**src/rtl/mem_access_unit.sv**
```systemverilog
// Memory access responder: aligns MEM-stage loads/stores onto a word bus,
// splitting misaligned accesses into two beats and stalling until done.
module mem_access_unit #(
  parameter int SPLIT_MISALIGNED = 1
) (
  input  logic        CLK,
  input  logic        RST,
  input  logic        mem_valid,
  input  logic        mem_we,
  input  logic        mem_re,
  input  logic [1:0]  mem_size,
  input  logic        mem_sign,
  input  logic [31:0] mem_addr,
  input  logic [31:0] mem_wdata,
  output logic        stall,
  output logic [31:0] rdata,
  output logic        done,
  output logic        misalign,
  output logic        bus_req,
  output logic        bus_we,
  output logic [31:0] bus_addr,
  output logic [3:0]  bus_wstrb,
  output logic [31:0] bus_wdata,
  input  logic        bus_ack,
  input  logic [31:0] bus_rdata
);

  typedef enum logic [1:0] {IDLE, BEAT0, BEAT1, DONE} state_t;

  state_t      state_q, state_d;
  logic [1:0]  off_q, off_d;
  logic [1:0]  size_q, size_d;
  logic        sign_q, sign_d;
  logic        we_q, we_d;
  logic [31:0] wdata_q, wdata_d;
  logic [7:0]  smask_q, smask_d;
  logic [31:0] lo_q, lo_d;
  logic        bus_req_q, bus_req_d;
  logic        bus_we_q, bus_we_d;
  logic [31:0] bus_addr_q, bus_addr_d;
  logic [3:0]  bus_wstrb_q, bus_wstrb_d;
  logic [31:0] bus_wdata_q, bus_wdata_d;
  logic        done_q, done_d;
  logic        misalign_q, misalign_d;
  logic [31:0] rdata_q, rdata_d;

  logic        op;
  logic [3:0]  mask_n;
  logic [7:0]  smask_n;
  logic [5:0]  rsh;
  logic [31:0] lo_sh, hi_sh;

  function automatic logic [31:0] ext_f(
    input logic [31:0] r,
    input logic [1:0]  sz,
    input logic        zx
  );
    logic [31:0] v;
    case (sz)
      2'b00:   v = {{24{~zx & r[7]}}, r[7:0]};
      2'b01:   v = {{16{~zx & r[15]}}, r[15:0]};
      default: v = r;
    endcase
    return v;
  endfunction

  assign op = mem_valid & (mem_we | mem_re);
  assign stall = op & (state_q != DONE);

  always_comb begin
    case (mem_size)
      2'b00:   mask_n = 4'b0001;
      2'b01:   mask_n = 4'b0011;
      default: mask_n = 4'b1111;
    endcase
    smask_n = {4'b0000, mask_n} << mem_addr[1:0];
    // Upper-beat shift; only used when off != 0, so never 32.
    rsh   = 6'd32 - {1'b0, off_q, 3'b000};
    lo_sh = bus_rdata >> {off_q, 3'b000};
    hi_sh = bus_rdata << rsh;
  end

  always_comb begin
    state_d     = state_q;
    off_d       = off_q;
    size_d      = size_q;
    sign_d      = sign_q;
    we_d        = we_q;
    wdata_d     = wdata_q;
    smask_d     = smask_q;
    lo_d        = lo_q;
    bus_req_d   = bus_req_q;
    bus_we_d    = bus_we_q;
    bus_addr_d  = bus_addr_q;
    bus_wstrb_d = bus_wstrb_q;
    bus_wdata_d = bus_wdata_q;
    done_d      = 1'b0;
    misalign_d  = 1'b0;
    rdata_d     = rdata_q;
    case (state_q)
      IDLE: begin
        if (op) begin
          off_d   = mem_addr[1:0];
          size_d  = mem_size;
          sign_d  = mem_sign;
          we_d    = mem_we;
          wdata_d = mem_wdata;
          smask_d = smask_n;
          lo_d    = '0;
          if (SPLIT_MISALIGNED == 0 && smask_n[7:4] != 4'b0000) begin
            state_d    = DONE;
            done_d     = 1'b1;
            misalign_d = 1'b1;
            rdata_d    = '0;
          end else begin
            state_d     = BEAT0;
            bus_req_d   = 1'b1;
            bus_we_d    = mem_we;
            bus_addr_d  = {mem_addr[31:2], 2'b00};
            bus_wstrb_d = mem_we ? smask_n[3:0] : 4'b0000;
            bus_wdata_d = mem_wdata << {mem_addr[1:0], 3'b000};
          end
        end
      end
      BEAT0: begin
        if (bus_ack) begin
          lo_d = lo_sh;
          if (smask_q[7:4] != 4'b0000) begin
            state_d     = BEAT1;
            bus_addr_d  = bus_addr_q + 32'd4;
            bus_wstrb_d = we_q ? smask_q[7:4] : 4'b0000;
            bus_wdata_d = wdata_q >> rsh;
          end else begin
            state_d     = DONE;
            bus_req_d   = 1'b0;
            bus_we_d    = 1'b0;
            bus_wstrb_d = 4'b0000;
            done_d      = 1'b1;
            rdata_d     = ext_f(lo_sh, size_q, sign_q);
          end
        end
      end
      BEAT1: begin
        if (bus_ack) begin
          state_d     = DONE;
          bus_req_d   = 1'b0;
          bus_we_d    = 1'b0;
          bus_wstrb_d = 4'b0000;
          done_d      = 1'b1;
          rdata_d     = ext_f(lo_q | hi_sh, size_q, sign_q);
        end
      end
      default: state_d = IDLE;
    endcase
  end

  always_ff @(posedge CLK or posedge RST) begin
    if (RST) begin
      state_q     <= IDLE;
      off_q       <= '0;
      size_q      <= '0;
      sign_q      <= 1'b0;
      we_q        <= 1'b0;
      wdata_q     <= '0;
      smask_q     <= '0;
      lo_q        <= '0;
      bus_req_q   <= 1'b0;
      bus_we_q    <= 1'b0;
      bus_addr_q  <= '0;
      bus_wstrb_q <= '0;
      bus_wdata_q <= '0;
      done_q      <= 1'b0;
      misalign_q  <= 1'b0;
      rdata_q     <= '0;
    end else begin
      state_q     <= state_d;
      off_q       <= off_d;
      size_q      <= size_d;
      sign_q      <= sign_d;
      we_q        <= we_d;
      wdata_q     <= wdata_d;
      smask_q     <= smask_d;
      lo_q        <= lo_d;
      bus_req_q   <= bus_req_d;
      bus_we_q    <= bus_we_d;
      bus_addr_q  <= bus_addr_d;
      bus_wstrb_q <= bus_wstrb_d;
      bus_wdata_q <= bus_wdata_d;
      done_q      <= done_d;
      misalign_q  <= misalign_d;
      rdata_q     <= rdata_d;
    end
  end

  assign bus_req   = bus_req_q;
  assign bus_we    = bus_we_q;
  assign bus_addr  = bus_addr_q;
  assign bus_wstrb = bus_wstrb_q;
  assign bus_wdata = bus_wdata_q;
  assign done      = done_q;
  assign misalign  = misalign_q;
  assign rdata     = rdata_q;

endmodule

```
**config.mk**
```make
export PLATFORM = ihp-sg13g2
export DESIGN_NAME = mem_access_unit
export DESIGN_NICKNAME = d
export VERILOG_FILES = /design/src/rtl/mem_access_unit.sv
export SDC_FILE = /design/constraint.sdc
export NUM_CORES = 1
export LEC_CHECK = 0
export ABC_CLOCK_PERIOD_IN_PS = 3300
export BUFFER_PORTS_ARGS = -buffer_cell sg13g2_buf_2
export CAP_MARGIN = 20
export CORE_MARGIN = 20
export CORE_UTILIZATION = 31
export CTS_BUF_LIST = sg13g2_buf_4 sg13g2_buf_8 sg13g2_buf_16
export DETAILED_ROUTE_END_ITERATION = 10
export PLACE_DENSITY_LB_ADDON = 0.3
export SLEW_MARGIN = 20
export SYNTH_ARGS = -nofsm -noshare
export SYNTH_HDL_FRONTEND = slang
export SYNTH_SLANG_ARGS = --single-unit
```
**constraint.sdc**
```tcl
create_clock -name CLK -period 3.3 [get_ports CLK]
set_input_delay 0.33 -clock CLK [delete_from_list [all_inputs] [get_ports CLK]]
set_output_delay 0.33 -clock CLK [all_outputs]
set_load 0.01 [all_outputs]
```
== Yosys cells after proc, flatten, opt, wreduce, memory -nomap -nowiden ==
Index checks and enable logic that the tools add are counted.

* Add/subtract/negate cells: 2
* Equality and inequality tests: 10
* Shift-type cells: 5
* Muxes and demuxes: 41
* Bitwise operators: 9
* Reduce and logical (&&, ||, !) cells: 14

{| class="wikitable"
|+ Operator list
! cell !! count
|-
| $pmux W32 S2 || 6
|-
| $mux W32 || 11
|-
| $add A32 B3 Y32 const B || 1
|-
| $or A32 B32 Y32 || 1
|-
| $shl A32 B5 Y32 || 1
|-
| $shl A32 B6 Y32 || 1
|-
| $shr A32 B5 Y32 || 1
|-
| $shr A32 B6 Y32 || 1
|-
| $mux W4 || 6
|-
| $ne A2 B2 Y1 const B || 6
|-
| $pmux W4 S3 || 1
|-
| $reduce_and A4 Y1 || 3
|-
| $mux W1 || 9
|-
| $pmux W4 S2 || 1
|-
| $shl A4 B2 Y8 || 1
|-
| $and A1 B1 Y1 || 6
|-
| $eq A2 B1 Y1 const B || 3
|-
| $logic_not A2 Y1 || 3
|-
| $mux W2 || 3
|-
| $pmux W1 S3 || 2
|-
| $pmux W2 S3 || 1
|-
| $reduce_and A3 Y1 || 2
|-
| $sub A6 B5 Y6 const A || 1
|-
| $reduce_and A5 Y1 || 1
|-
| 8 further kinds || 9
|}

* Flip-flop bits (word level): 183
* Bits of input ports: 105
* Output and inout port bits: 105
* Word-level logic and storage cells: 96

== Longest topological paths before layout ==
Gate-level depths: netlist of run 1.

* Word-level depth: 7
* Gate-level depth with buffers: 10
* Mapped depth without buffers: 6

== Worst setup path after synthesis of run 1 ==
Ideal clock, no wire load.

* Path kind: in2reg
* Start: in bus_ack
* End: reg bus_wdata_q[17] (netlist: bus_wdata[17])
* Setup time: 0.122 ns
* Arrival: 1.232 ns
* Required time: 3.178 ns
* Setup slack: 1.947 ns
* Stages: 9
* Buffers on the path: 5
* Path through: buf_2 nand3b_1 buf_2 or2_1 buf_2 nand2b_1 buf_4 buf_2 mux2_1

* Word-level cells in the longest chain between the ends: 2

{| class="wikitable"
|+ RTL lines
! item !! line !! RTL
|-
| start: declaration || 24 || <nowiki>input logic bus_ack,</nowiki>
|-
| $ne A2 B2 Y1 (no source line) || -- ||
|-
| $reduce_and A4 Y1 (no source line) || -- ||
|-
| end signal: assignment || 188 || <nowiki>bus_wdata_q <= bus_wdata_d;</nowiki>
|-
| end: declaration || 42 || <nowiki>logic [31:0] bus_wdata_q, bus_wdata_d;</nowiki>
|}

No other way between the ends.
A chain may end at the register's enable or synchronous reset.

== Worst setup path after layout of run 1 ==
* Start: reg off_q[1]
* End: reg rdata_q[26] (netlist: rdata[26])

* Word-level cells in the longest chain between the ends: 7
* Elaborated cells between the ends (all ways): 14

{| class="wikitable"
|+ RTL lines
! item !! line !! RTL
|-
| start: declaration || 31 || <nowiki>logic [1:0] off_q, off_d;</nowiki>
|-
| start signal: assignment || 160 || <nowiki>off_q <= '0;</nowiki>
|-
| start signal: assignment || 177 || <nowiki>off_q <= off_d;</nowiki>
|-
| $sub A6 B5 Y6 || 78 || <nowiki>rsh = 6'd32 - {1'b0, off_q, 3'b000};</nowiki>
|-
| $shl A32 B6 Y32 || 80 || <nowiki>hi_sh = bus_rdata << rsh;</nowiki>
|-
| $or A32 B32 Y32 || 150 || <nowiki>rdata_d = ext_f(lo_q | hi_sh, size_q, sign_q);</nowiki>
|-
| $and A1 B1 Y1, on equally long branches || 61, 60 ||
|-
| $pmux W32 S2 || 59 || <nowiki>case (sz)</nowiki>
|-
| $mux W32 || 144 || <nowiki>if (bus_ack) begin</nowiki>
|-
| $pmux W32 S2 (*) || 100 || <nowiki>case (state_q)</nowiki>
|-
| end signal: assignment || 191 || <nowiki>rdata_q <= rdata_d;</nowiki>
|-
| end: declaration || 45 || <nowiki>logic [31:0] rdata_q, rdata_d;</nowiki>
|}

Every way passes the cells marked *; elsewhere a longest branch is shown, timed or not. The select of a mux whose other input is x is not followed.

==> impl_metrics.tcl, run 1 <==
set metrics [dict create \
    fin_area_um2 20800 \
    maxSlewHeadroom_pct 81.5 \
    clk_latency_ns 0.37 \
    setup_viol 0 \
    post_dp_cell_area_um2 19200 \
    drt-initial-drc-count 410 \
    dp.cells 1299 \
    yosysMostFrequentCell "dfrbpq_1" \
    fin_crit_ns 1.80 \
    p_sw_uw 2940 \
    cts_tree "built" \
    synth_common_cells "168 x dfrbpq_1, 132 x o21ai_1, 104 x nand2_1, 103 x mux2_1, 68 x a22oi_1" \
    cts_resized 0 \
    initial_utilization_pct 31.9 \
    syn-cell-area_um2 17400 \
    clock_path_buffers 3 \
    clock_sinks 168 \
    hold_path.class "input port to flip-flop" \
    total_power_uw 9760 \
    reg2reg_depth 7 \
    wirelength_um 46700 \
    synth_top_area_share_pct 47.4 \
    worst_pin_slew_ns 0.463 \
    viasPerCell 6.51 \
    hp-start "mem_addr[24]" \
    fp.dieH_um 277 \
    pwr-share-comb_pct 32.5 \
    final_cells 1356 \
    via_count 8833 \
    hpwl_um 37100 \
    synth_cell_types 34 \
    clk_pin_slew_ns 0.03 \
    grt_pass1_vias 9337 \
    synth_area_per_cell_um2 16.3 \
    status "finished with violations" \
    pwr-share-seq_pct 45.4 \
    finClkSkew_ns 0.00851 \
    cp_top_family "buffers and inverters" \
    layout-drive-gt1-share_pct 19.9 \
    crit_path_top_delay_cell "dfrbpq_1" \
    irDropWorstVdd_uv 4910 \
    r2r-start "off_q[1]" \
    synth_top_cell_by_area "dfrbpq_1" \
    numCtsBuffers 49 \
    critPathMaxFanout 8 \
    post-route-drc-count 0 \
    die_area_um2 76500 \
    rsz0062_at_grt "no" \
    fmaxAchievable_ghz 0.554 \
    dr.pass1.iters 4 \
    crit_path_start_kind "flip-flop" \
    holdWs_ns 0.144 \
    cp-end-kind "flip-flop" \
    final_nets 1455 \
    path_common_cell "buf_1" \
    worstSetupPathType "flip-flop to flip-flop" \
    row_count 61 \
    cp.required_ns 3.53 \
    holdPathEnd "bus_addr[24]" \
    tapCellCount 0 \
    core_area_um2 54500 \
    reg2reg_to "rdata[26]" \
    worstPathCellList "buf_1 -> buf_1 -> buf_1 -> mux2_1 -> a221oi_1 -> nand2b_1 -> a221oi_1" \
    syn_to_final_growth_pct 19.8 \
    critical_path_arrival_ns 2.04 \
    grtUsageTotal_pct 7.92 \
    num_io_pins 210 \
    cts_root_buf "buf_8" \
    hold_viol 0 \
    place.gp.congestion 0.528 \
    hold_path_depth 3 \
    synthTopCellsByArea "dfrbpq_1 47%, mux2_1 11%, o21ai_1 6.9%" \
    cap_violations 0 \
    ys_seq_area_share_pct 47.4 \
    grt_pass1_wl_um 69400 \
    slew_viol_final 0 \
    powerDensity_nw_per_um2 469 \
    finalCritPeriodShare_pct 54.7 \
    port_buffers 206 \
    grt_max_degree 17 \
    p_sw_share_pct 30.1 \
    clockPowerShare_pct 22.1 \
    htree_levels 5 \
    holdBufCountCts 0 \
    num_antenna_cells 0 \
    slowest_delay_ns 0.29 \
    die_w_um 277 \
    r2r_slack_ns 1.50 \
    globalRouteOverflowTotal 0 \
    critPathBufInv 3 \
    synth_warnings 1 \
    drv_fanout 1 \
    ant_nets 0 \
    finalSetupTns_ns 0 \
    violations "fanout limit" \
    ys_ff_latch 168 \
    route.detailed.wl_per_inst_um 34.5 \
    cts_setup_buffers 0 \
    internal_power_uw 6820 \
    p_leak_uw 2.21 \
    synthFlopType "dfrbpq_1" \
    syn_inst 1064 \
    antenna_found_initial 0 \
]
-- cell type report --
class	count	area, µm²
Multi-Input combinational cell	733	7850
Sequential cell	168	8230
Clock inverter	8	43.5
Timing Repair Buffer	335	2810
Fill cell	3516	33700
Clock buffer	49	1500
Tie cell	3	21.8
Inverter	60	330
-- per-layer routing --
metal | wire length, µm | share of wire [%] | GRT usage, %
Metal5 | 0 | 0 | 0
Metal4 | 1360 | 2.9 | 0.140
Metal3 | 21400 | 46 | 13.2
Metal2 | 24000 | 51 | 18.9
-- state kept, by name (all words and copies together) (netlist names) --
| signal | cells |
|---|---|
| bus_addr | 30 |
| bus_req | 1 |
| bus_wdata | 32 |
| bus_we | 1 |
| bus_wstrb | 4 |
| done | 1 |
| lo_q | 32 |
| off_q | 2 |
| rdata | 32 |
| sign_q | 1 |
| size_q | 2 |
| smask_q | 3 |
| state_q | 2 |
| wdata_q | 24 |
| we_q | 1 |
-- per-stage QoR --
| stage | worst slack [ns] | utilization, % |
|---|---|---|
| after CTS | 1.52 | 38.2 |
| after global routing | 1.34 | 38.2 |
| after global placement | 1.33 | 35.3 |
| after detailed placement | 1.28 | 35.3 |
| final | 1.50 | 38.2 |
| after floorplan | 1.31 | - |
-- power groups by stage --
stage	sequential, µW	clock [µW]	combinational, µW
detailed placement	4450	0	3180
floorplan	4410	0	2090
global route	4510	2280	3510
finish	4430	2160	3170
CTS	4430	2180	3190
global placement	4450	0	3170
-- cell usage in the layout (no fill, tap or decap), types with 11 or more instances in the layout --
master | Yosys | routed
a21o_1 | 11 | 11
a21oi_1 | 65 | 65
a221oi_1 | 29 | 29
a22oi_1 | 68 | 68
and2_1 | 17 | 17
buf_1 | 57 | 126
buf_16 | 0 | 16
buf_2 | 33 | 209
buf_8 | 6 | 33
dfrbpq_1 | 168 | 168
inv_1 | 59 | 66
mux2_1 | 103 | 103
nand2_1 | 104 | 104
nand2b_1 | 27 | 27
nand3_1 | 40 | 40
nand4_1 | 16 | 16
nor2_1 | 48 | 48
nor2b_1 | 26 | 26
nor3_1 | 12 | 12
o21ai_1 | 132 | 132
-- worst register-to-register path: stages (launching register included) --
cell and delay, ns:
dfrbpq_1 0.29, buf_1 0.26, buf_1 0.27, buf_1 0.25
mux2_1 0.22, a221oi_1 0.20, nand2b_1 0.12, a221oi_1 0.08
-- kinds of logic (layout without fill, tap and decap cells) --
| logic type | count (synthesis) | after routing | share of synthesized area, % |
|---|---|---|---|
| simple gates | 322 | 322 | 16.3 |
| compound gates | 307 | 307 | 17.9 |
| flops | 168 | 168 | 47.4 |
| buf+inv | 162 | 452 | 7.32 |
| mux | 104 | 104 | 11.0 |
| other cells | 1 | 3 | 0.0418 |
-- worst max path at each step --
| stage | start | to | slack (ns) | cells after the start |
|---|---|---|---|---|
| finish | off_q[1] | rdata[26] | 1.50 | 7 |
| CTS | state_q[1] | bus_addr[8] | 1.52 | 9 |
| floorplan | RST | bus_addr[10] | 1.31 | 1 |
| detailed placement | mem_we | bus_addr[8] | 1.28 | 10 |
| global placement | mem_we | bus_wdata[10] | 1.33 | 10 |
| global route | state_q[1] | bus_wdata[9] | 1.34 | 9 |
No activity file was read; power rests on OpenSTA's default activity.
==> run 2: changes to the inputs <==
ABC_AREA = 1   (was default)
ABC_CLOCK_PERIOD_IN_PS = 1550   (was 3300)
clock period = 1.55 ns   (was 3.3 ns; I/O delays follow)
==> run 2 against run 1 <==
Clock power increased by 110%; sequential share of layout area is 3.2 points lower; largest power group unchanged; critical endpoint is now bus_addr[31]; die area fell by 1.6%; design area rose by 8.9%; sequential power rose by 110%; largest cell class unchanged; synthesized area down 1.9%; worst hold slack lost 0.12 ns; the flow finishes with violations (fanout limit, setup timing).
==> impl_metrics.tcl, run 2 <==
set metrics [dict create \
    status "finished with violations" \
    violations "fanout limit, setup timing" \
    layout_commonest_cell "buf_2" \
    htree_levels 5 \
    utilization_pct 42.0 \
    syn_to_final_growth_pct 33.0 \
    synth_comb_area_leader "compound AO/OA/AOI/OAI gates" \
    antenna_found_initial 0 \
    drt-initial-drc-count 554 \
    p_sw_uw 7050 \
    finalCritPeriodShare_pct 133 \
    route.detailed.wl_per_inst_um 29.3 \
    layout-drive-gt1-share_pct 19.8 \
    hold_path.class "input port to flip-flop" \
    critical_path_arrival_ns 2.31 \
    synth_top_cell_by_area "dfrbpq_1" \
    cts_tree "built" \
    hold_path_depth 3 \
    irDropWorstVdd_uv 26100 \
    pwr-share-seq_pct 43.0 \
    post-route-drc-count 0 \
    internal_power_uw 15000 \
    clockPowerShare_pct 20.7 \
    ys_ff_latch 168 \
    fillers 3424 \
    syn-cell-area_um2 17000 \
    cp-end-kind "flip-flop" \
    grt_pass1_wl_um 71400 \
    numCtsBuffers 49 \
    final_cell_mix "229 x buf_2, 191 x o21ai_1, 170 x buf_1, 167 x nand2_1, 164 x dfrbpq_1" \
    globalRouteOverflowTotal 0 \
    setup_ws_ns -0.508 \
    place.gp.congestion 0.583 \
    die_w_um 274 \
    num_io_pins 210 \
    synth_warnings 1 \
    synth.area.mux_share_pct 3.52 \
    synthSimpleGateAreaFrac_pct 19.0 \
    p_sw_share_pct 32.0 \
    slew_viol_final 0 \
    num_antenna_cells 0 \
    worst_pin_slew_ns 0.404 \
    row_count 61 \
    cts_root_buf "buf_8" \
    wirelength_um 48000 \
    synth_compound_area_share_pct 20.3 \
    fin_crit_ns 2.06 \
    port_buffers 206 \
    fmaxAchievable_ghz 0.486 \
    slowest_delay_ns 0.18 \
    clk_pin_slew_ns 0.03 \
    crit_path_start_kind "flip-flop" \
    critPathMaxFanout 4 \
    grtUsageTotal_pct 8.18 \
    synthFlopType "dfrbpq_1" \
    synthTopCellsByArea "dfrbpq_1 48%, o21ai_1 10%, nand2_1 7.1%" \
    fp.dieH_um 274 \
    grt_pass1_vias 9932 \
    tapCellCount 0 \
    powerDensity_nw_per_um2 974 \
    clock_sinks 168 \
    holdWs_ns 0.0193 \
    finClkSkew_ns 0.0123 \
    pwr-share-comb_pct 36.3 \
    synth-xor-area-share_pct 0.256 \
    maxSlewHeadroom_pct 83.9 \
    ant_nets 0 \
    synth_top_area_share_pct 48.4 \
    hold_viol 0 \
    final_cells 1637 \
    cap_violations 0 \
    clk_latency_ns 0.38 \
    worstSetupPathType "flip-flop to flip-flop" \
    dr.pass1.iters 5 \
    synth_cell_types 26 \
    worstPathCellList "nand3_1 -> nor3_2 -> nand4_1 -> nor3_2 -> nand4_1 -> nor3_2 -> nand4_1 -> buf_2 -> nor3_2 -> nand4_1 -> buf_4 -> nor3_2 -> nand3_1 -> nand2_1 -> nand3_1 -> nand2_1 -> nand2_2" \
    ys_seq_area_share_pct 48.4 \
    initial_utilization_pct 31.6 \
    reg2reg_depth 17 \
    p_leak_uw 2.08 \
    cp.required_ns 1.80 \
    hpwl_um 38200 \
    drv_fanout 1 \
    yosysMostFrequentCell "o21ai_1" \
    clock_path_buffers 3 \
    die_area_um2 75300 \
    via_count 9877 \
    viasPerCell 6.03 \
    crit_path_top_delay_cell "dfrbpq_2" \
    grt_max_degree 17 \
    rsz0062_at_grt "yes" \
    dp.cells 1513 \
    path_common_cell "nor3_2" \
    synth_area_per_cell_um2 14.4 \
    finalSetupTns_ns -5.23 \
    syn_inst 1186 \
    final_nets 1736 \
    setup_viol 14 \
    core_area_um2 53900 \
    synth_common_cells "191 x o21ai_1, 168 x dfrbpq_1, 167 x nand2_1, 145 x inv_1, 90 x a21oi_1" \
]
-- run 2: kinds of logic after synthesis --
kind of cell,Yosys count
other,1
muxes,33
and+or+nand+nor,395
DFF,168
buffers and inverters,229
AOI/OAI and AO/OA,357
xor gates and xnor gates,3
-- run 2: per-layer routing --
metal	GRT usage [%]	routed length [µm]	vias up	part of all wire, %
Metal5	0	20	-	0.042
Metal4	0.0852	1930	3	4.0
Metal3	13.4	22000	313	46
Metal2	19.9	24100	4535	50
Metal1	-	-	5026	-
-- run 2: layout make-up --
cell class	instances	area, µm²	area share [%]
clock buffer	49	1500	6.64
clock inverter	8	43.5	0.192
inverter	145	800	3.53
multi-input combinational	788	7390	32.6
sequential	168	8240	36.4
tie	3	21.8	0.0961
timing repair buffer	476	4650	20.5
-- run 2: per-stage QoR --
stage / area, µm² / worst slack [ns] / power [µW]
floorplan: 17000 / -0.606 / 13900
global placement: 19900 / -0.488 / 17200
detailed placement: 20000 / -0.514 / 17300
CTS: 22500 / -0.492 / 22100
global route: 22600 / -0.714 / 23400
finish: 22600 / -0.508 / 22000
-- run 2: repair_timing --
action                                 in CTS  in global routing
pin swaps                                   4                  8
hold buffers                               58                  0
resized for setup                           9                 19
setup endpoints to repair                  22                 77
setup buffers                               7                  7
endpoints found under the hold margin      59                  0
-- run 2: final timing paths --
| kind | start | to | slack, ns |
|---|---|---|---|
| max | bus_addr[2] | bus_addr[31] | -0.51 |
| min | bus_rdata[31] | lo_q[31] | 0.02 |
| max reg2reg | bus_addr[2] | bus_addr[31] | -0.51 |
| min reg2reg | rdata[4] | rdata[4] | 0.29 |
| max in group asynchronous | RST | wdata_q[17] | 0.94 |
| min in group asynchronous | RST | lo_q[30] | 0.14 |
-- run 2: power groups by stage --
stage	sequential, µW	clock (µW)	combinational (µW)
after global placement	9500	0	7700
final	9480	4560	8010
after detailed placement	9510	0	7820
after floorplan	9500	0	4390
after CTS	9480	4610	7960
after global routing	9640	4800	8920
-- run 2: worst max-delay path, delay by kind of cell (launching register included) --
| kind | cells | cell delay, ns |
|---|---|---|
| simple gates | 15 | 1.55 |
| flops | 1 | 0.18 |
| buf+inv | 2 | 0.22 |
==> run 3: changes to the inputs <==
RECOVER_POWER = 50   (was default)
==> run 3 against run 2 <==
The run still ends with fanout limit, setup timing unresolved; largest cell class unchanged; count of clock-buffer cells in the layout is the same; sequential share of layout area grew 0.16 points; total power down 0.28%; combinational power down 0.7%; largest power group unchanged; setup slack worse by 0.0028 ns; utilization fell by 0.19 points.
==> impl_metrics.tcl, run 3 (same netlist as run 2, synthesis figures left out) <==
set metrics [dict create \
    dr.pass1.iters 5 \
    grt_pass1_wl_um 71400 \
    route.detailed.wl_per_inst_um 29.3 \
    grt_pass1_vias 9932 \
    fp.dieH_um 274 \
    hpwl_um 38200 \
    crit_start "bus_addr[2]" \
    finClkSkew_ns 0.0113 \
    wl_metal4_um 1630 \
    r2r-start "bus_addr[2]" \
    utilization_pct 41.8 \
    fillers 3446 \
    hp-start "bus_rdata[31]" \
    worstPathCellList "nand3_1 -> nor3_2 -> nand4_1 -> nor3_2 -> nand4_1 -> nor3_2 -> nand4_1 -> buf_2 -> nor3_2 -> nand4_1 -> buf_4 -> nor3_2 -> nand3_1 -> nand2_1 -> nand3_1 -> nand2_1 -> nand2_2" \
    critPathMaxFanout 4 \
    globalRouteOverflowTotal 0 \
    die_area_um2 75300 \
    finalCritPeriodShare_pct 133 \
    internal_power_uw 14900 \
    metal2Wirelength_um 24400 \
    layout-drive-gt1-share_pct 17.0 \
    die_w_um 274 \
    post-route-drc-count 0 \
    clk_latency_ns 0.38 \
    port_buffers 206 \
    layout_commonest_cell "buf_1" \
    wirelength_um 47900 \
    cts_tree "built" \
    row_count 61 \
    cp.required_ns 1.80 \
    num_io_pins 210 \
    r2r_slack_ns -0.51 \
    core_area_um2 53900 \
    irDropWorstVdd_uv 26100 \
    pwr-share-comb_pct 36.1 \
    holdPathEnd "lo_q[31]" \
    numCtsBuffers 49 \
    p_sw_share_pct 32.2 \
    reg2reg_to "bus_addr[31]" \
    hold_path.class "input port to flip-flop" \
    path_common_cell "nor3_2" \
    hold_viol 0 \
    grtUsageTotal_pct 8.18 \
    final_cell_mix "214 x buf_1, 191 x o21ai_1, 186 x buf_2, 167 x nand2_1, 164 x dfrbpq_1" \
    powerDensity_nw_per_um2 975 \
    slowest_delay_ns 0.18 \
    drv_fanout 1 \
    clk_pin_slew_ns 0.03 \
    clock_path_buffers 3 \
    setup_ws_ns -0.511 \
    place.gp.congestion 0.583 \
    cts_root_buf "buf_8" \
    clockPowerShare_pct 20.8 \
    crit_path_top_delay_cell "dfrbpq_2" \
    rsz0062_at_grt "yes" \
    tapCellCount 0 \
    cap_violations 0 \
    metal3_length_um 21900 \
    worstSetupPathType "flip-flop to flip-flop" \
    num_antenna_cells 0 \
    cp-end-kind "flip-flop" \
    holdWs_ns 0.0237 \
    critical_path_arrival_ns 2.32 \
    grt_max_degree 17 \
    maxSlewHeadroom_pct 84.1 \
    slew_viol_final 0 \
    total_power_uw 22000 \
    p_sw_uw 7070 \
    hold_path_depth 3 \
    worst_pin_slew_ns 0.400 \
    place_ws_ns -0.514 \
    pwr-share-seq_pct 43.1 \
    fin_crit_ns 2.06 \
    final_nets 1736 \
    crit_path_start_kind "flip-flop" \
    violations "fanout limit, setup timing" \
    status "finished with violations" \
    fmaxAchievable_ghz 0.485 \
    syn_to_final_growth_pct 32.5 \
    htree_levels 5 \
    drt-initial-drc-count 529 \
    setup_viol 15 \
    ant_nets 0 \
    antenna_found_initial 0 \
    reg2reg_depth 17 \
    via_count 9886 \
    clock_sinks 168 \
    p_leak_uw 2.08 \
    viasPerCell 6.04 \
    initial_utilization_pct 31.6 \
]
## run 3: critical path, delay by kind of cell (launching register included)
family                 cells  cell delay [ns]
buffers and inverters      2             0.22
flip-flops                 1             0.18
AND/OR/NAND/NOR           15             1.54
## run 3: area by class of cell
class | instances | area, µm² | share of cell area [%]
Clock buffer | 49 | 1500 | 6.67
Clock inverter | 8 | 43.5 | 0.193
Inverter | 145 | 795 | 3.52
Multi-Input combinational cell | 788 | 7390 | 32.8
Sequential cell | 168 | 8240 | 36.5
Tie cell | 3 | 21.8 | 0.0966
Timing Repair Buffer | 476 | 4560 | 20.2
## run 3: power by group through the flow
| stage | Sequential [µW] | Combinational (µW) | Clock [µW] |
|---|---|---|---|
| detailed placement | 9510 | 7820 | 0 |
| CTS | 9480 | 7960 | 4610 |
| finish | 9470 | 7950 | 4570 |
| floorplan | 9500 | 4390 | 0 |
| global placement | 9500 | 7700 | 0 |
| global route | 9630 | 8830 | 4800 |
## run 3: worst max path at each step
stage,end,slack (ns),cells after the start
after global placement,bus_addr[31],-0.49,16
after detailed placement,bus_addr[31],-0.51,16
after CTS,bus_addr[31],-0.49,17
after floorplan,bus_addr[31],-0.61,16
final,bus_addr[31],-0.51,17
after global routing,bus_addr[31],-0.71,17
## run 3: repair_timing
action                     4_1_cts  5_1_grt
setup buffers                    7        7
setup endpoints to repair       22       77
resized for setup                9       19
pin swaps                        4        8
hold buffers                    58        0
hold endpoints to repair        59        0
cloned                           0        0
## run 3: metrics by stage
step	TNS, ns	std cells	cell area (µm²)
after detailed placement	-5.27	1513	20000
after floorplan	-5.37	1188	17000
after CTS	-4.99	1632	22500
final	-5.28	1637	22500
after global routing	-7.96	1637	22500
after global placement	-4.10	1512	19900
## run 3: layer usage
layer,vias up,track usage [%],part of all wire (%)
Metal5,-,0,0.067
Metal4,8,0.0852,3.4
Metal3,291,13.4,46
Metal2,4558,19.9,51
Metal1,5029,-,-
